--- src/rtl/led_view_selector.sv ---
// led_view_selector
//   Generates the 5-bit view select for the 20-way LED display mux.
//   NEXT/PREV pushbuttons are synchronised and debounced, and each press
//   steps the view with wrap-around. A direct view number can be loaded
//   from the switches. In auto-scan mode the view advances after a fixed
//   dwell time.
//
// Ports
//   clock        in   system clock, rising-edge active
//   reset        in   synchronous, active-high reset
//   btn_next     in   raw pushbutton, step to next view
//   btn_prev     in   raw pushbutton, step to previous view
//   scan_en      in   1 = auto-scan mode, 0 = manual mode
//   direct_load  in   one-cycle strobe, load direct_sel
//   direct_sel   in   [4:0] view number to load
//   select       out  [4:0] registered view select
//   view_changed out  one-cycle pulse after each edge that changes select
//   scan_active  out  registered, 1 while in auto-scan
module led_view_selector #(
  parameter int NUM_VIEWS       = 20,
  parameter int DEBOUNCE_CYCLES = 1000,
  parameter int SCAN_DWELL      = 100000
) (
  input  logic       clock,
  input  logic       reset,
  input  logic       btn_next,
  input  logic       btn_prev,
  input  logic       scan_en,
  input  logic       direct_load,
  input  logic [4:0] direct_sel,
  output logic [4:0] select,
  output logic       view_changed,
  output logic       scan_active
);

  localparam int DB_W = (DEBOUNCE_CYCLES > 1) ? $clog2(DEBOUNCE_CYCLES) : 1;
  localparam int DW_W = (SCAN_DWELL > 1) ? $clog2(SCAN_DWELL) : 1;

  localparam logic [DB_W-1:0] DB_LAST    = DB_W'(DEBOUNCE_CYCLES - 1);
  localparam logic [DW_W-1:0] DW_LAST    = DW_W'(SCAN_DWELL - 1);
  localparam logic [4:0]      LAST_VIEW  = 5'(NUM_VIEWS - 1);
  localparam logic [5:0]      VIEW_COUNT = 6'(NUM_VIEWS);

  localparam logic [0:0] ST_MANUAL = 1'b0;
  localparam logic [0:0] ST_SCAN   = 1'b1;

  // Button index 0 = next, 1 = prev.
  logic [1:0]            sync1;
  logic [1:0]            sync2;
  logic [1:0]            deb;
  logic [1:0]            press;
  logic [1:0][DB_W-1:0]  cnt;

  logic [0:0]            state;
  logic [0:0]            state_nxt;
  logic [DW_W-1:0]       dwell;

  logic [4:0]            sel_inc;
  logic [4:0]            sel_dec;
  logic [4:0]            sel_nxt;
  logic                  action;

  // Synchroniser and debouncer. The press pulse is raised on the same edge
  // that deb rises, so it is registered yet costs no extra cycle of latency.
  always_ff @(posedge clock) begin
    if (reset) begin
      sync1 <= '0;
      sync2 <= '0;
      deb   <= '0;
      press <= '0;
      cnt   <= '0;
    end else begin
      sync1 <= {btn_prev, btn_next};
      sync2 <= sync1;
      for (int unsigned i = 0; i < 2; i++) begin
        press[i] <= 1'b0;
        if (sync2[i] == deb[i]) begin
          cnt[i] <= '0;
        end else if (cnt[i] == DB_LAST) begin
          deb[i]   <= sync2[i];
          cnt[i]   <= '0;
          press[i] <= sync2[i];
        end else begin
          cnt[i] <= cnt[i] + 1'b1;
        end
      end
    end
  end

  // Next select value, one action per edge in priority order. An invalid
  // direct_load still claims the edge, blocking every lower-priority event.
  always_comb begin
    sel_inc   = (select == LAST_VIEW) ? '0 : select + 5'd1;
    sel_dec   = (select == '0) ? LAST_VIEW : select - 5'd1;
    sel_nxt   = select;
    action    = 1'b0;
    state_nxt = scan_en ? ST_SCAN : ST_MANUAL;
    if (direct_load) begin
      if ({1'b0, direct_sel} < VIEW_COUNT) begin
        sel_nxt = direct_sel;
        action  = 1'b1;
      end
    end else if (press[0] && press[1]) begin
      action = 1'b1;
    end else if (press[0]) begin
      sel_nxt = sel_inc;
      action  = 1'b1;
    end else if (press[1]) begin
      sel_nxt = sel_dec;
      action  = 1'b1;
    end else if (state == ST_SCAN && dwell == DW_LAST) begin
      sel_nxt = sel_inc;
    end
  end

  always_ff @(posedge clock) begin
    if (reset) begin
      select       <= '0;
      view_changed <= 1'b0;
      scan_active  <= 1'b0;
      state        <= ST_MANUAL;
      dwell        <= '0;
    end else begin
      select       <= sel_nxt;
      view_changed <= (sel_nxt != select);
      scan_active  <= (state_nxt == ST_SCAN);
      state        <= state_nxt;
      // Dwell restarts on mode change, on any manual action and on advance.
      if (state != ST_SCAN || state_nxt != ST_SCAN || action || dwell == DW_LAST) begin
        dwell <= '0;
      end else begin
        dwell <= dwell + 1'b1;
      end
    end
  end

endmodule
--- config.mk ---
export PLATFORM = asap7
export DESIGN_NAME = led_view_selector
export DESIGN_NICKNAME = d
export VERILOG_FILES = /design/src/rtl/led_view_selector.sv
export SDC_FILE = /design/constraint.sdc
export NUM_CORES = 1
export LEC_CHECK = 0
export BUFFER_PORTS_ARGS = -buffer_cell BUFx2_ASAP7_75t_R
export CORE_AREA = 1.5 1.5 11 11.2
export CORNER = TC
export CTS_BUF_LIST = BUFx4_ASAP7_75t_R
export CTS_CLUSTER_SIZE = 16
export DETAILED_ROUTE_END_ITERATION = 6
export DIE_AREA = 0 0 12.5 12.7
export PLACE_DENSITY = 0.65
export SLEW_MARGIN = 10
export SYNTH_ARGS = -nofsm -noshare
export SYNTH_HDL_FRONTEND = slang
export SYNTH_SLANG_ARGS = --single-unit
--- constraint.sdc ---
# times in ps, capacitances in fF
create_clock -name clock -period 650 [get_ports clock]
set_input_delay 130 -clock clock [delete_from_list [all_inputs] [get_ports clock]]
set_output_delay 130 -clock clock [all_outputs]
set_load 2 [all_outputs]
==> results.cfg <==
[status]
outcome = complete, no violations

[yosys]
yosysWarnings = 1
syn_avg_cell_area_um2 = 0.129
synth_comb_area_leader = simple AND/OR/NAND/NOR gates
ys_seq_elements = 52
synth-seq-area-share = 0.385
synth_compound_area_frac = 0.153
dominantRegCellSynth = DFFHQNx1
yosysUniqueCellTypes = 30
synth-simple-area-share = 0.353
syn_inst = 304
synth_fa_ha_area_frac = 0
synth-xor-area-share = 0.0570
synth_nets = 315
syn-cell-area_um2 = 39.4
synth_async_sr_flop_share = 0

[cells_and_area]
mostFrequentLayoutCells = 52 x DFFHQNx1, 33 x NAND2x1, 32 x AND3x1, 28 x INVx1, 22 x AND2x2
drive_gt1_frac = 0.314
finish.net_count = 328
antenna_cells = 0
utilization = 0.477
fillCellCount = 467
final_common_cell = DFFHQNx1
final_cell_area_um2 = 42.6
syn_to_final_growth_pct = 8.19

[routing]
drt_iter0_markers = 68
route.m3.wl_um = 306
vias_per_cell = 6.69
wl_per_cell_um = 1.60
dr_wl_m4_um = 43
vias = 2594
drt-m2-wl_um = 257
wirelength_um = 622
first_pass_iters = 4
drc = 0
drtAntennaViolNets = 0

[clocking]
clk_pin_slew_worst_paths_ps = 30
insertion_delay_ps = 59
cts_hold_buffers = 0
cts.path.max_buffers = 2
numCtsBuffers = 5
clock_sinks = 52
postCtsSetupBuffers = 0
cts_tree = done
cts-root-buf = BUFx4
cts_resized = 0
htreeDepth = 2

[power]
power_frac_seq = 0.607
peakVddDrop_mv = 0.952
power.total_uw = 161
pwr-share-comb = 0.101
p_sw_uw = 41.4
p_int_uw = 120
clkPwrFrac = 0.291
p_per_area_mw_per_mm2 = 3790
swShare = 0.257
p_leak_uw = 0.0364

[sta]
fin_crit_ps = 402
relSlewSlack = 0.621
setup_viol = 0
worst_pin_slew_ps = 121
finalHoldViolations = 0
grt_setup_unrepaired = false
fmax_mhz = 2490
slew_viol_final = 0
hold_slack_ps = 44.8
setup_tns_ps = 0
fin_crit_sh = 0.619
worst_clock_skew_ps = 4.30

[grt]
grt_pass1_wl_um = 1060
grt.total_usage = 0.0486
grt_max_degree = 18
grt_pass1_vias = 2422
grt-ovfl-total = 0

[worst_setup_path]
crit_arrival_ps = 450
max_stage_delay_ps = 71
path_common_cell = OR3x1
worstSetupPathType = flip-flop to flip-flop
critPathMaxFanout = 6
end_kind = flip-flop
cp-start-kind = flip-flop
crit_required_ps = 698
crit_slowest_cell = DFFHQNx1
path_cells = OR5x1, OR5x1, OR3x1, OR3x1, OR3x1, XOR2x2, AND2x2

[die]
ioPinCount = 18
die-height_um = 12.7
num_rows = 35
coreArea_um2 = 89.3
start_util = 0.441
dieArea_um2 = 159
die_w_um = 12.5

[placed_design]
io_buffers = 17
dp.final_hpwl_um = 469
gp_congestion = 0.527
dpl_cell_area_um2 = 41.8

[min_path]
hold_class = flip-flop to flip-flop

[run]
max_cap_violations = 0
cell type report:
| class | instances | area (µm²) | share of cell area |
|---|---|---|---|
| clock buffers | 5 | 0.510 | 0.0120 |
| clock inverters | 3 | 0.233 | 0.00548 |
| inverters | 28 | 1.22 | 0.0288 |
| multi-input cells | 213 | 22.2 | 0.521 |
| flip-flops and latches | 52 | 15.2 | 0.356 |
| well taps | 70 | 2.04 | 0.0479 |
| repair buffers | 17 | 1.24 | 0.0291 |
sequential cells by signal (all words and copies together) (netlist names):
signal        cells
cnt              20
view_changed      1
state             1
press             2
sync2             2
select            5
dwell            17
sync1             2
deb               2
worst max-delay path, delay by kind of cell (launching register included):
family        cells  cell delay (ps)
xor+xnor          1               39
simple gates      6              279
flops             1               71
synth_stat cells, drive strengths merged, types with 3 or more instances:
master	number	area (µm²)
AND2	22	1.92
AND3	33	2.90
AO21	6	0.525
AO32	3	0.350
BUF	11	0.802
DFFHQN	52	15.2
INV	28	1.22
NAND2	33	2.89
NOR2	6	0.525
NOR3	3	0.481
OA21	10	1.02
OA211	10	1.17
OAI21	8	0.933
OR2	13	1.14
OR3	17	1.49
OR4	13	1.33
OR5	4	0.467
XNOR2	5	0.802
XOR2	9	1.44
power by group through the flow:
stage / logic (µW) / registers (µW) / clock network, µW
CTS: 16.5 / 97.9 / 48.2
detailed placement: 16.4 / 102 / 0
global placement: 16.4 / 102 / 0
global route: 17.2 / 98.0 / 50.5
finish: 16.4 / 97.9 / 47.0
floorplan: 15.1 / 100 / 0
kinds of logic (layout without fill, tap and decap cells):
logic type | count (synthesis) | count (layout)
simple gates | 150 | 150
flops | 52 | 52
compound gates | 49 | 49
buf+inv | 39 | 53
xor+xnor | 14 | 14
stage by stage:
stage,setup WS [ps],std cells
global route,235,388
detailed placement,249,380
floorplan,268,304
global placement,254,380
CTS,248,388
finish,248,388
per-layer routing:
metal | GRT usage | part of all wire | up-vias
M5 | 0.0151 | 0.024 | 0
M7 | 0 | 0 | -
M4 | 0.0123 | 0.069 | 11
M3 | 0.100 | 0.49 | 98
M2 | 0.108 | 0.41 | 1402
M6 | 0 | 0 | 0
M1 | - | - | 1083
worst paths after layout:
path | startpoint | end | slack, ps | depth (start not counted)
setup / recovery | dwell[0] | dwell[15] | 248 | 7
hold / removal | sync1[0] | sync2[0] | 45 | 1
setup reg to reg | dwell[0] | dwell[15] | 248 | 7
hold reg to reg | sync1[0] | sync2[0] | 45 | 1
Power figures use the tool's default switching activity.
